**config.mk**
```make
export PLATFORM = asap7
export DESIGN_NAME = ep2_frame_decoder
export DESIGN_NICKNAME = d
export VERILOG_FILES = /design/src/rtl/ep2_frame_decoder.sv
export SDC_FILE = /design/constraint.sdc
export NUM_CORES = 1
export LEC_CHECK = 0
export ABC_CLOCK_PERIOD_IN_PS = 555
export BUFFER_PORTS_ARGS = -buffer_cell BUFx2_ASAP7_75t_R
export CORE_ASPECT_RATIO = 0.5
export CORE_UTILIZATION = 45
export CORNER = BC
export DETAILED_ROUTE_END_ITERATION = 10
export PLACE_DENSITY = 0.76
export SYNTH_ARGS = -nofsm -noshare
export SYNTH_HDL_FRONTEND = slang
export SYNTH_SLANG_ARGS = --single-unit
```
**constraint.sdc**
```tcl
# times in ps, capacitances in fF
create_clock -name clock -period 555 [get_ports clock]
set_clock_uncertainty 15 [all_clocks]
set_input_delay 83.25 -clock clock [delete_from_list [all_inputs] [get_ports clock]]
set_output_delay 83.25 -clock clock [all_outputs]
set_load 1 [all_outputs]
```
**src/rtl/ep2_frame_decoder.sv**
```systemverilog
// OpenHPSDR protocol-1 host-to-radio (EP2) frame decoder.
// Locks on 7F 7F 7F, then emits one C&C register write and SAMPLES_PER_FRAME sample sets per frame.
module ep2_frame_decoder #(
    parameter int unsigned SAMPLES_PER_FRAME = 63,
    parameter int unsigned TIMEOUT_CYCLES    = 50000
) (
    input  logic        clock,
    input  logic        reset,
    input  logic [7:0]  rx_data,
    input  logic        rx_valid,
    output logic [6:0]  cc_addr,
    output logic        cc_ptt,
    output logic [31:0] cc_data,
    output logic        cc_valid,
    output logic [15:0] audio_l,
    output logic [15:0] audio_r,
    output logic [15:0] tx_i,
    output logic [15:0] tx_q,
    output logic        sample_valid,
    output logic        sync_locked,
    output logic [7:0]  sync_err_count,
    output logic [7:0]  timeout_count
);
    localparam int unsigned SLOT_W = 6;
    localparam int unsigned TMO_W  = 16;
    localparam logic [7:0]  SYNC_BYTE = 8'h7F;

    typedef enum logic [1:0] {HUNT, SYNC, CC, SAMPLES} state_t;

    state_t            state_q, state_d;
    logic [1:0]        sync_cnt_q, sync_cnt_d;
    logic [2:0]        byte_cnt_q, byte_cnt_d;
    logic [SLOT_W-1:0] slot_q, slot_d;
    logic [TMO_W-1:0]  tmo_q, tmo_d;
    logic [31:0]       cc_sr_q, cc_sr_d;
    logic [55:0]       smp_sr_q, smp_sr_d;

    logic [6:0]  cc_addr_q, cc_addr_d;
    logic        cc_ptt_q, cc_ptt_d;
    logic [31:0] cc_data_q, cc_data_d;
    logic        cc_valid_q, cc_valid_d;
    logic [15:0] audio_l_q, audio_l_d;
    logic [15:0] audio_r_q, audio_r_d;
    logic [15:0] tx_i_q, tx_i_d;
    logic [15:0] tx_q_q, tx_q_d;
    logic        sample_valid_q, sample_valid_d;
    logic        sync_locked_q, sync_locked_d;
    logic [7:0]  sync_err_q, sync_err_d;
    logic [7:0]  tmo_count_q, tmo_count_d;

    // Next-state: byte parsing has priority over the stall timeout.
    always_comb begin
        state_d        = state_q;
        sync_cnt_d     = sync_cnt_q;
        byte_cnt_d     = byte_cnt_q;
        slot_d         = slot_q;
        tmo_d          = tmo_q;
        cc_sr_d        = cc_sr_q;
        smp_sr_d       = smp_sr_q;
        cc_addr_d      = cc_addr_q;
        cc_ptt_d       = cc_ptt_q;
        cc_data_d      = cc_data_q;
        cc_valid_d     = 1'b0;
        audio_l_d      = audio_l_q;
        audio_r_d      = audio_r_q;
        tx_i_d         = tx_i_q;
        tx_q_d         = tx_q_q;
        sample_valid_d = 1'b0;
        sync_err_d     = sync_err_q;
        tmo_count_d    = tmo_count_q;

        if (rx_valid) begin
            tmo_d = '0;
            case (state_q)
                HUNT: begin
                    if (rx_data != SYNC_BYTE) begin
                        sync_cnt_d = '0;
                    end else if (sync_cnt_q == 2'd2) begin
                        state_d    = CC;
                        sync_cnt_d = '0;
                        byte_cnt_d = '0;
                    end else begin
                        sync_cnt_d = sync_cnt_q + 2'd1;
                    end
                end
                SYNC: begin
                    if (rx_data != SYNC_BYTE) begin
                        state_d    = HUNT;
                        sync_cnt_d = '0;
                        if (sync_err_q != 8'hFF) sync_err_d = sync_err_q + 8'd1;
                    end else if (sync_cnt_q == 2'd2) begin
                        state_d    = CC;
                        sync_cnt_d = '0;
                        byte_cnt_d = '0;
                    end else begin
                        sync_cnt_d = sync_cnt_q + 2'd1;
                    end
                end
                CC: begin
                    cc_sr_d    = {cc_sr_q[23:0], rx_data};
                    byte_cnt_d = byte_cnt_q + 3'd1;
                    if (byte_cnt_q == 3'd4) begin
                        cc_valid_d = 1'b1;
                        cc_addr_d  = cc_sr_q[31:25];
                        cc_ptt_d   = cc_sr_q[24];
                        cc_data_d  = {cc_sr_q[23:0], rx_data};
                        byte_cnt_d = '0;
                        slot_d     = '0;
                        state_d    = SAMPLES;
                    end
                end
                SAMPLES: begin
                    // byte_cnt wraps naturally from 7 to 0 at each slot boundary
                    smp_sr_d   = {smp_sr_q[47:0], rx_data};
                    byte_cnt_d = byte_cnt_q + 3'd1;
                    if (byte_cnt_q == 3'd7) begin
                        sample_valid_d = 1'b1;
                        audio_l_d      = smp_sr_q[55:40];
                        audio_r_d      = smp_sr_q[39:24];
                        tx_i_d         = smp_sr_q[23:8];
                        tx_q_d         = {smp_sr_q[7:0], rx_data};
                        if (slot_q == SLOT_W'(SAMPLES_PER_FRAME - 1)) begin
                            slot_d     = '0;
                            sync_cnt_d = '0;
                            state_d    = SYNC;
                        end else begin
                            slot_d = slot_q + SLOT_W'(1);
                        end
                    end
                end
                default: state_d = HUNT;
            endcase
        end else if (state_q != HUNT) begin
            if (tmo_q == TMO_W'(TIMEOUT_CYCLES - 1)) begin
                state_d    = HUNT;
                tmo_d      = '0;
                sync_cnt_d = '0;
                byte_cnt_d = '0;
                slot_d     = '0;
                if (tmo_count_q != 8'hFF) tmo_count_d = tmo_count_q + 8'd1;
            end else begin
                tmo_d = tmo_q + TMO_W'(1);
            end
        end

        sync_locked_d = (state_d != HUNT);
    end

    always_ff @(posedge clock) begin
        if (reset) begin
            state_q        <= HUNT;
            sync_cnt_q     <= '0;
            byte_cnt_q     <= '0;
            slot_q         <= '0;
            tmo_q          <= '0;
            cc_sr_q        <= '0;
            smp_sr_q       <= '0;
            cc_addr_q      <= '0;
            cc_ptt_q       <= 1'b0;
            cc_data_q      <= '0;
            cc_valid_q     <= 1'b0;
            audio_l_q      <= '0;
            audio_r_q      <= '0;
            tx_i_q         <= '0;
            tx_q_q         <= '0;
            sample_valid_q <= 1'b0;
            sync_locked_q  <= 1'b0;
            sync_err_q     <= '0;
            tmo_count_q    <= '0;
        end else begin
            state_q        <= state_d;
            sync_cnt_q     <= sync_cnt_d;
            byte_cnt_q     <= byte_cnt_d;
            slot_q         <= slot_d;
            tmo_q          <= tmo_d;
            cc_sr_q        <= cc_sr_d;
            smp_sr_q       <= smp_sr_d;
            cc_addr_q      <= cc_addr_d;
            cc_ptt_q       <= cc_ptt_d;
            cc_data_q      <= cc_data_d;
            cc_valid_q     <= cc_valid_d;
            audio_l_q      <= audio_l_d;
            audio_r_q      <= audio_r_d;
            tx_i_q         <= tx_i_d;
            tx_q_q         <= tx_q_d;
            sample_valid_q <= sample_valid_d;
            sync_locked_q  <= sync_locked_d;
            sync_err_q     <= sync_err_d;
            tmo_count_q    <= tmo_count_d;
        end
    end

    assign cc_addr        = cc_addr_q;
    assign cc_ptt         = cc_ptt_q;
    assign cc_data        = cc_data_q;
    assign cc_valid       = cc_valid_q;
    assign audio_l        = audio_l_q;
    assign audio_r        = audio_r_q;
    assign tx_i           = tx_i_q;
    assign tx_q           = tx_q_q;
    assign sample_valid   = sample_valid_q;
    assign sync_locked    = sync_locked_q;
    assign sync_err_count = sync_err_q;
    assign timeout_count  = tmo_count_q;

endmodule
```
==> results.py, run 1 <==
metrics = {
    "detailed_routing": {
        "routed_wirelength_um": 2630,
        "post_drt_wl_per_cell_um": 2.07,
        "remaining_drc_errors": 0,
        "dr.pass1.iters": 4,
        "routed-via-count": 9554,
        "antenna_violating_nets_post_route": 0,
        "routed_via_density": 7.51,
        "first_drt_iteration_drcs": 284,
    },
    "finish": {
        "finalNetCount": 1164,
        "syn2layout_area_growth_pct": 9.14,
        "layout.cells.most_common_list": "DFFHQNx1_ASAP7_75t_R (240), OA211x2_ASAP7_75t_R (198), INVx1_ASAP7_75t_R (182)",
        "n_fill_cell": 1516,
        "antenna_cells_inserted": 0,
        "final_common_cell": "DFFHQNx1_ASAP7_75t_R",
        "fraction_of_layout_instances_using_a_drive_strength_above_1": 0.362,
    },
    "logic_synthesis": {
        "synth_largest_area_cell": "DFFHQNx1_ASAP7_75t_R",
        "postSynthRegisterBits": 240,
        "postSynthNetCount": 1086,
        "syn_avg_cell_area_um2": 0.134,
        "ys_warn_count": 1,
        "seq_area_frac_synth": 0.487,
        "synthArstFlopShare": 0,
        "synthesis.instances": 1075,
        "synthDominantCellAreaShare": 0.487,
        "ys.flop_type": "DFFHQNx1_ASAP7_75t_R",
        "synth_area_um2": 144,
        "largest_cells_by_area_after_synthesis": "DFFHQNx1_ASAP7_75t_R (49%), OA211x2_ASAP7_75t_R (16%), NAND2x1_ASAP7_75t_R (11%)",
        "yosysUniqueCellTypes": 34,
    },
    "setup_path": {
        "arrival_time_of_data_at_the_critical_path_endpoint_ps": 350,
        "worst_path_max_delay_cell": "AND2x2_ASAP7_75t_R",
        "cp_num_cells": 5,
        "worst_setup_path_end_kind": "register",
        "crit_fanout": 50,
        "cpLargestDelayFamily": "simple AND/OR/NAND/NOR gates",
        "critical_path.startpoint_type": "register",
        "worstPathCellList": "INVx3 -> AND3x1 -> BUFx3 -> AND2x2 -> OA211x2",
        "setup.worst_path.class": "register to register",
        "timing.critical_path.required_ps": 590,
        "critical_path.max_stage_delay_ps": 73,
        "rr_worst_depth": 5,
        "cp_num_buf_inv": 2,
    },
    "clocking": {
        "cts_max_level": 1,
        "clk_root_buffer_cell": "BUFx8_ASAP7_75t_R",
        "cts_setup_buffers": 0,
        "cts.path.max_buffers": 3,
        "worst_skew_pair.late_latency_ps": 62,
        "clkTransAtPathRegs_ps": 17,
        "post_cts_resize_count": 0,
        "cts_tree": "done",
        "cts_buf_count": 13,
        "postCtsHoldBufs": 0,
        "cts_sinks": 240,
    },
    "floorplanning": {
        "start_util": 0.459,
        "floorplan.die.width_um": 27.3,
        "die_area_um2": 399,
        "rows": 46,
        "floorplan.die.height_um": 14.6,
        "floorplan.core_area_um2": 313,
        "num_io_pins": 134,
    },
    "sta": {
        "final-max-slew-violation-count": 0,
        "worst_slew_pin_slew_ps": 271,
        "aggregate_negative_setup_slack_ps": 0,
        "fmax_mhz": 3170,
        "setup_viol_count_final": 0,
        "count_of_final_hold_check_violations": 0,
        "period_utilization": 0.568,
        "period_minus_slack_ps": 315,
        "worst_slew_margin": 0.155,
        "rsz0062_at_grt": "no",
    },
    "global_routing": {
        "grt_start_max_net_pins": 208,
        "grt_pass1_vias": 8665,
        "track_usage": 0.0767,
        "globalRouteOverflowTotal": 0,
        "grt_pass1_wl_um": 4150,
    },
    "hold_path": {
        "timing.hold.worst.class": "input port to register",
        "worst_hold_path.num_cells": 2,
    },
    "status": {
        "status": "completed",
    },
    "place": {
        "place.gp.congestion": 0.561,
        "post-dp-hpwl_um": 1790,
        "port_buffers": 133,
    },
    "flow_run": {
        "max_cap_viol_count": 0,
    },
    "power_and_ir_drop": {
        "max-vdd-ir-drop_uv": 2590,
        "power.leakage_nw": 109,
        "report.power.total_mw": 1.12,
        "power.density_nw_per_um2": 7140,
    },
}
==> power breakdown <==
part | switching [mW] | internal [mW] | leakage (nW) | total [mW]
Sequential | 0.00000669 | 0.650 | 39.6 | 0.650
Clock | 0.220 | 0.234 | 4.65 | 0.454
Combinational | 0.0121 | 0.00329 | 65.1 | 0.0154
==> cell type report <==
type,count,area (um^2),area share
clock inverters,1,0.350,0.00223
repair buffers,140,10.7,0.0680
inverters,184,8.11,0.0517
flip-flops and latches,240,70.0,0.446
multi-input cells,574,59.7,0.381
well taps,116,3.38,0.0216
clock buffers,18,4.62,0.0295
==> cell families (layout without fill, tap and decap cells) <==
logic type	count (synthesis)	in the layout	synth area share
buffers and inverters	261	343	0.0974
xor gates and xnor gates	10	10	0.0112
and+or+nand+nor	305	305	0.192
DFF	240	240	0.487
AOI/OAI and AO/OA	259	259	0.212
==> path summary, 6_finish.rpt <==
kind,slack [ps],start,end
worst max-delay path,240,state_q[1],cc_data[11]
worst max register to register,240,state_q[1],cc_data[11]
worst min register to register,25,sync_err_count[7],sync_err_count[7]
worst min-delay path,24,reset,sync_err_count[7]
==> metal layers <==
layer	share of wire	track usage	vias up	wire [um]
M7	0	0	-	0
M6	0	0	0	0
M5	0.045	0.0201	0	118
M4	0.065	0.0142	142	171
M3	0.51	0.165	523	1340
M2	0.38	0.172	5146	996
M1	-	-	3743	-
==> Yosys cell counts, types with 2 or more instances <==
cell type,instances
OA21x2_ASAP7_75t_R,9
OA31x2_ASAP7_75t_R,2
AND3x1_ASAP7_75t_R,23
OR5x1_ASAP7_75t_R,6
AO32x1_ASAP7_75t_R,3
NAND2x1_ASAP7_75t_R,174
OR2x2_ASAP7_75t_R,15
OR3x1_ASAP7_75t_R,37
BUFx3_ASAP7_75t_R,3
AOI21x1_ASAP7_75t_R,5
OR4x1_ASAP7_75t_R,12
XOR2x2_ASAP7_75t_R,6
AND5x1_ASAP7_75t_R,3
AO22x1_ASAP7_75t_R,7
AND2x2_ASAP7_75t_R,16
AO31x2_ASAP7_75t_R,2
INVx1_ASAP7_75t_R,183
XNOR2x2_ASAP7_75t_R,4
OAI21x1_ASAP7_75t_R,10
OA211x2_ASAP7_75t_R,198
NOR2x1_ASAP7_75t_R,9
AO21x1_ASAP7_75t_R,15
AOI211x1_ASAP7_75t_R,3
BUFx2_ASAP7_75t_R,70
DFFHQNx1_ASAP7_75t_R,240
AND4x1_ASAP7_75t_R,7
AO33x2_ASAP7_75t_R,4
BUFx6f_ASAP7_75t_R,3
==> through the flow <==
stage,setup slack (ps),instances,cell area [um^2],utilization,hold WS (ps)
finish,240,1273,157,0.501,24.4
global route,229,1273,157,0.501,23.9
CTS,251,1272,156,0.500,24.7
detailed placement,215,1253,152,0.484,24.8
global placement,219,1253,152,0.484,24.0
floorplan,299,1075,144,-,22.3
==> flip-flops by register name (all words and copies together) (netlist names), 2 cells and up <==
register and count:
smp_sr_q 56, cc_data 32, cc_sr_q 32, audio_l 16, audio_r 16, tmo_q 16
tx_i 16, tx_q 16, sync_err_count 8, timeout_count 8, cc_addr 7, slot_q 6
byte_cnt_q 3, state_q 2, sync_cnt_q 2
Note: power is estimated with default switching activity, not from simulation.
==> run 2, diff against run 1 <==
--- a/config.mk
+++ b/config.mk
@@ -5,7 +5,7 @@
 export SDC_FILE = /design/constraint.sdc
 export NUM_CORES = 1
 export LEC_CHECK = 0
-export ABC_CLOCK_PERIOD_IN_PS = 555
+export ABC_CLOCK_PERIOD_IN_PS = 320
 export BUFFER_PORTS_ARGS = -buffer_cell BUFx2_ASAP7_75t_R
 export CORE_ASPECT_RATIO = 0.5
 export CORE_UTILIZATION = 45
==> constraint.sdc (replaced) <==
# times in ps, capacitances in fF
create_clock -name clock -period 320 [get_ports clock]
set_clock_uncertainty 15 [all_clocks]
set_input_delay 48 -clock clock [delete_from_list [all_inputs] [get_ports clock]]
set_output_delay 48 -clock clock [all_outputs]
set_load 1 [all_outputs]
==> run 2 against run 1 <==
Clock-buffer cell count unchanged. Maximum frequency up 25%. Clock power increased by 74%.
==> results.py, run 2 (synthesized netlist as in run 1, its figures left out) <==
metrics = {
    "status": {
        "status": "completed",
    },
    "clocking": {
        "cts_tree": "done",
        "clkTransAtPathRegs_ps": 15,
        "clk_root_buffer_cell": "BUFx8_ASAP7_75t_R",
        "cts.path.max_buffers": 3,
        "cts_max_level": 1,
        "cts_buf_count": 13,
        "cts_sinks": 240,
        "cts_setup_buffers": 0,
        "worst_skew_pair.late_latency_ps": 61,
        "post_cts_resize_count": 0,
    },
    "sta": {
        "rsz0062_at_grt": "no",
        "setup_ws_post_layout_ps": 67.3,
        "final-max-slew-violation-count": 0,
        "aggregate_negative_setup_slack_ps": 0,
        "count_of_final_hold_check_violations": 0,
        "period_utilization": 0.790,
        "worst_slew_pin_slew_ps": 144,
        "worst_slew_margin": 0.551,
        "period_minus_slack_ps": 253,
        "setup_viol_count_final": 0,
        "fmax_mhz": 3960,
        "hold_ws_ps": 0.715,
    },
    "place": {
        "port_buffers": 133,
        "post-dp-hpwl_um": 1850,
        "dpl_worst_slack_ps": 61.5,
        "place.gp.congestion": 0.571,
        "dp_cells": 1265,
        "placed_area_um2": 153,
    },
    "flow_run": {
        "max_cap_viol_count": 0,
    },
    "finish": {
        "final_util": 0.508,
        "finalNetCount": 1184,
        "layout.cells.most_common_list": "DFFHQNx1_ASAP7_75t_R (240), OA211x2_ASAP7_75t_R (198), INVx1_ASAP7_75t_R (182)",
        "post-route-cell-area_um2": 159,
        "largest_register_ffs": 56,
        "largest-register": "smp_sr_q",
        "syn2layout_area_growth_pct": 10.7,
        "fraction_of_layout_instances_using_a_drive_strength_above_1": 0.374,
        "final_common_cell": "DFFHQNx1_ASAP7_75t_R",
        "layout.cells.non_filler": 1295,
        "antenna_cells_inserted": 0,
    },
    "detailed_routing": {
        "remaining_drc_errors": 0,
        "antenna_violating_nets_post_route": 0,
        "first_drt_iteration_drcs": 348,
        "routed_wirelength_um": 2660,
        "m4_length_um": 171,
        "dr.pass1.iters": 4,
        "m3_length_um": 1340,
        "routed-via-count": 9564,
        "routed_via_density": 7.39,
        "routedLengthm2_um": 1030,
        "post_drt_wl_per_cell_um": 2.05,
    },
    "setup_path": {
        "timing.rr.start": "tmo_q[1]",
        "crit_fanout": 13,
        "critical_path.startpoint_type": "register",
        "r2r_end": "slot_q[1]",
        "arrival_time_of_data_at_the_critical_path_endpoint_ps": 296,
        "setup.worst_path.class": "register to register",
        "worstSetupEndpoint": "slot_q[1]",
        "worst-r2r-setup-slack_ps": 67,
        "timing.critical_path.required_ps": 364,
        "timing_startpoint_of_the_critical_path": "tmo_q[1]",
        "rr_worst_depth": 6,
        "worst_setup_path_end_kind": "register",
    },
    "hold_path": {
        "timing.hold.worst.class": "input port to register",
    },
    "global_routing": {
        "grt_pass1_wl_um": 4240,
        "grt_start_max_net_pins": 103,
        "grt_pass1_vias": 8878,
        "track_usage": 0.0788,
        "globalRouteOverflowTotal": 0,
    },
    "power_and_ir_drop": {
        "power.leakage_nw": 112,
        "p_clk_frac": 0.406,
        "internal-power_mw": 1.53,
        "power.share.sequential": 0.578,
        "max-vdd-ir-drop_uv": 4950,
        "pwr-share-comb": 0.016,
        "switching_power_mw": 0.416,
        "power_switching_share": 0.213,
        "report.power.total_mw": 1.95,
        "power.density_nw_per_um2": 12300,
    },
    "floorplanning": {
        "rows": 46,
        "start_util": 0.459,
        "num_io_pins": 134,
        "floorplan.die.height_um": 14.6,
        "die_area_um2": 399,
        "floorplan.core_area_um2": 313,
        "floorplan.die.width_um": 27.3,
    },
}
## run 2: cell count changes in the layout (fill, tap and decap cells not counted), sizes merged
cell  before  now
BUF      158  178
INV      184  186
## run 2: worst min path at each step
| stage | start | to | slack (ps) | depth (start not counted) |
|---|---|---|---|---|
| after floorplan | sync_err_count[7] | sync_err_count[7] | 22 | 1 |
| after global placement | sync_err_count[7] | sync_err_count[7] | 24 | 1 |
| after detailed placement | sync_err_count[7] | sync_err_count[7] | 24 | 1 |
| after CTS | reset | sync_err_count[7] | 1 | 3 |
| after global routing | reset | sync_err_count[7] | 1 | 3 |
| final | reset | sync_err_count[7] | 0.7 | 3 |
## run 2: layout make-up
type	count	area [um^2]
clock inverter	3	0.496
multi-input combinational	574	59.7
inverter	184	8.11
fill	1523	154
clock buffer	18	4.51
tap	116	3.38
timing repair buffer	160	12.9
sequential	240	70.0
## run 2: layer usage
metal,global-route usage,share of wire
M2,0.181,0.39
M3,0.166,0.50
M4,0.0161,0.064
M5,0.0183,0.042
M6,0,0
M7,0,0
## run 2: what timing repair did
action                                  4_1_cts  5_1_grt
endpoints found under the hold margin        29        0
endpoints found under the setup margin        0        0
hold buffers                                  9        0
## run 2: worst max-delay path, cell delays in order, from the launching register on
cell	delay, ps
DFFHQNx1_ASAP7_75t_R	47
OR4x1_ASAP7_75t_R	39
OR2x2_ASAP7_75t_R	21
OR4x1_ASAP7_75t_R	48
BUFx6f_ASAP7_75t_R	27
AO22x1_ASAP7_75t_R	21
AO33x2_ASAP7_75t_R	31
## run 2: power by group through the flow
stage	Clock, mW	Sequential [mW]	Combinational (mW)
final	0.791	1.13	0.0306
after detailed placement	0	1.17	0.0280
after floorplan	0	1.17	0.0216
after global placement	0	1.17	0.0277
after CTS	0.798	1.13	0.0305
after global routing	0.828	1.13	0.0321
==> run 3, diff against run 2 <==
--- a/config.mk
+++ b/config.mk
@@ -5,13 +5,13 @@
 export SDC_FILE = /design/constraint.sdc
 export NUM_CORES = 1
 export LEC_CHECK = 0
-export ABC_CLOCK_PERIOD_IN_PS = 320
+export ABC_CLOCK_PERIOD_IN_PS = 220
 export BUFFER_PORTS_ARGS = -buffer_cell BUFx2_ASAP7_75t_R
 export CORE_ASPECT_RATIO = 0.5
 export CORE_UTILIZATION = 45
 export CORNER = BC
 export DETAILED_ROUTE_END_ITERATION = 10
-export PLACE_DENSITY = 0.76
+export PLACE_DENSITY = 0.78
 export SYNTH_ARGS = -nofsm -noshare
 export SYNTH_HDL_FRONTEND = slang
 export SYNTH_SLANG_ARGS = --single-unit
==> constraint.sdc (replaced) <==
# times in ps, capacitances in fF
create_clock -name clock -period 220 [get_ports clock]
set_clock_uncertainty 15 [all_clocks]
set_input_delay 33 -clock clock [delete_from_list [all_inputs] [get_ports clock]]
set_output_delay 33 -clock clock [all_outputs]
set_load 1 [all_outputs]
==> run 3 against run 2 <==
Clock power increased by 49%. Sequential power is 45% higher. Die area unchanged. Final cell count rose by 4.3%. Clock-buffer cell count down 1. Sequential share of layout area is 1.4 points lower. Via count up 3.2%. Critical path type unchanged. Critical endpoint is now slot_q[0]. Largest power group unchanged.
==> results.py, run 3 (synthesized netlist as in run 1, its figures left out) <==
metrics = {
    "status": {
        "status": "completed",
    },
    "setup_path": {
        "critical_path.max_stage_delay_ps": 40,
        "rr_worst_depth": 7,
        "cp_num_buf_inv": 2,
        "crit_fanout": 19,
        "timing.critical_path.required_ps": 258,
        "cpLargestDelayFamily": "simple AND/OR/NAND/NOR gates",
        "critical_path.startpoint_type": "register",
        "worst-r2r-setup-slack_ps": 2,
        "worst_path_max_delay_cell": "DFFHQNx1_ASAP7_75t_R",
        "worst_setup_path_end_kind": "register",
        "crit_path_frequent_cell": "OR4x1_ASAP7_75t_R",
        "arrival_time_of_data_at_the_critical_path_endpoint_ps": 256,
        "r2r_end": "slot_q[0]",
        "setup.worst_path.class": "register to register",
        "timing.rr.start": "tmo_q[0]",
        "worstPathCellList": "OR4x1 -> OR2x2 -> OR4x1 -> BUFx6f -> BUFx3 -> AO21x1 -> AOI21x1",
    },
    "place": {
        "port_buffers": 133,
        "place.gp.congestion": 0.573,
        "post-dp-hpwl_um": 1970,
        "placed_area_um2": 158,
    },
    "finish": {
        "final_common_cell": "DFFHQNx1_ASAP7_75t_R",
        "n_fill_cell": 1510,
        "antenna_cells_inserted": 0,
        "syn2layout_area_growth_pct": 14.4,
        "largest_register_ffs": 56,
        "largest-register": "smp_sr_q",
        "post-route-cell-area_um2": 164,
        "finalNetCount": 1240,
        "fraction_of_layout_instances_using_a_drive_strength_above_1": 0.402,
        "layout.cells.most_common_list": "DFFHQNx1_ASAP7_75t_R (240), OA211x2_ASAP7_75t_R (198), INVx1_ASAP7_75t_R (182)",
        "multi_input_area_um2": 59.7,
        "area_taken_by_flip_flops_and_latches_um2": 70.0,
    },
    "clocking": {
        "cts_sinks": 240,
        "cts.path.max_buffers": 3,
        "cts_tree": "done",
        "clk_root_buffer_cell": "BUFx8_ASAP7_75t_R",
        "clkTransAtPathRegs_ps": 19,
        "worst_skew_pair.late_latency_ps": 63,
        "cts_buf_count": 13,
        "cts_max_level": 1,
    },
    "flow_run": {
        "max_cap_viol_count": 0,
    },
    "power_and_ir_drop": {
        "power.share.sequential": 0.571,
        "max-vdd-ir-drop_uv": 7010,
        "power_switching_share": 0.215,
        "power.leakage_nw": 120,
        "pwr-share-comb": 0.018,
        "internal-power_mw": 2.25,
        "p_clk_frac": 0.412,
        "switching_power_mw": 0.619,
        "power.density_nw_per_um2": 17500,
    },
    "global_routing": {
        "track_usage": 0.0816,
        "grt_pass1_wl_um": 4360,
        "grt_pass1_vias": 9124,
        "grt_start_max_net_pins": 51,
        "globalRouteOverflowTotal": 0,
    },
    "floorplanning": {
        "floorplan.die.height_um": 14.6,
        "start_util": 0.459,
        "num_io_pins": 134,
        "rows": 46,
        "floorplan.core_area_um2": 313,
        "die_area_um2": 399,
        "floorplan.die.width_um": 27.3,
    },
    "sta": {
        "setup_viol_count_final": 0,
        "period_minus_slack_ps": 218,
        "worst_slew_pin_slew_ps": 76.5,
        "fmax_mhz": 4580,
        "period_utilization": 0.993,
        "worst_slew_margin": 0.761,
        "final-max-slew-violation-count": 0,
        "rsz0062_at_grt": "no",
        "count_of_final_hold_check_violations": 0,
        "aggregate_negative_setup_slack_ps": 0,
    },
    "hold_path": {
        "min-delay-start": "rx_data[7]",
        "timing.hold.worst.class": "input port to register",
        "worst_hold_path.num_cells": 4,
        "min_delay_worst_endpoint": "cc_data[7]",
    },
    "detailed_routing": {
        "routed_via_density": 7.30,
        "dr.pass1.iters": 4,
        "routed_wirelength_um": 2760,
        "post_drt_wl_per_cell_um": 2.04,
        "first_drt_iteration_drcs": 361,
        "routed-via-count": 9866,
        "antenna_violating_nets_post_route": 0,
        "remaining_drc_errors": 0,
    },
}
==> run 3: worst max-delay path by stage <==
stage | slack, ps | endpoint | depth (start not counted) | startpoint
after floorplan | 0.6 | slot_q[1] | 6 | tmo_q[1]
after global placement | 0.7 | sync_err_count[2] | 6 | rx_data[0]
after detailed placement | -1 | slot_q[1] | 6 | tmo_q[6]
after CTS | 3 | slot_q[0] | 7 | tmo_q[6]
after global routing | 0.7 | slot_q[0] | 7 | tmo_q[1]
final | 2 | slot_q[0] | 7 | tmo_q[0]
==> run 3: power groups by stage <==
stage                     combinational (mW)  clock, mW  sequential (mW)
after floorplan                       0.0314          0             1.70
after global placement                0.0427          0             1.70
after detailed placement              0.0430          0             1.70
after CTS                             0.0503       1.19             1.64
after global routing                  0.0528       1.23             1.64
final                                 0.0508       1.18             1.64
==> run 3: worst register-to-register path: stages (launching register included) <==
cell and delay (ps):
DFFHQNx1_ASAP7_75t_R 40, OR4x1_ASAP7_75t_R 36, OR2x2_ASAP7_75t_R 22, OR4x1_ASAP7_75t_R 28
BUFx6f_ASAP7_75t_R 18, BUFx3_ASAP7_75t_R 23, AO21x1_ASAP7_75t_R 18, AOI21x1_ASAP7_75t_R 9
==> run 3: cell type report <==
class                   count  area share
flip-flops and latches    240       0.426
multi-input cells         574       0.363
repair buffers            216       0.110
inverters                 184      0.0493
clock buffers              17      0.0277
well taps                 116      0.0206
clock inverters             4     0.00381
==> run 3: metal layers <==
metal / vias up / global-route usage / wire length, um
M7: - / 0 / 0
M2: 5304 / 0.181 / 1050
M5: 0 / 0.0176 / 108
M4: 138 / 0.0183 / 191
M6: 0 / 0 / 0
M3: 527 / 0.177 / 1410
M1: 3897 / - / -
==> run 3: what timing repair did <==
action                                  CTS  global route
setup buffers                             0             2
endpoints found under the setup margin    0             6
resized for setup                         0             0
hold buffers                             18             0
endpoints found under the hold margin    40             0
==> run 3: per-stage QoR <==
stage / setup slack [ps] / utilization / std cells / hold WS, ps / power, mW
after global routing: 0.653 / 0.525 / 1351 / 1.85 / 2.92
after detailed placement: -1.21 / 0.504 / 1310 / 23.9 / 1.74
after CTS: 2.59 / 0.524 / 1349 / 3.02 / 2.88
final: 1.64 / 0.525 / 1351 / 3.40 / 2.87
after floorplan: 0.597 / - / 1075 / 22.3 / 1.73
after global placement: 0.664 / 0.504 / 1310 / 23.7 / 1.74
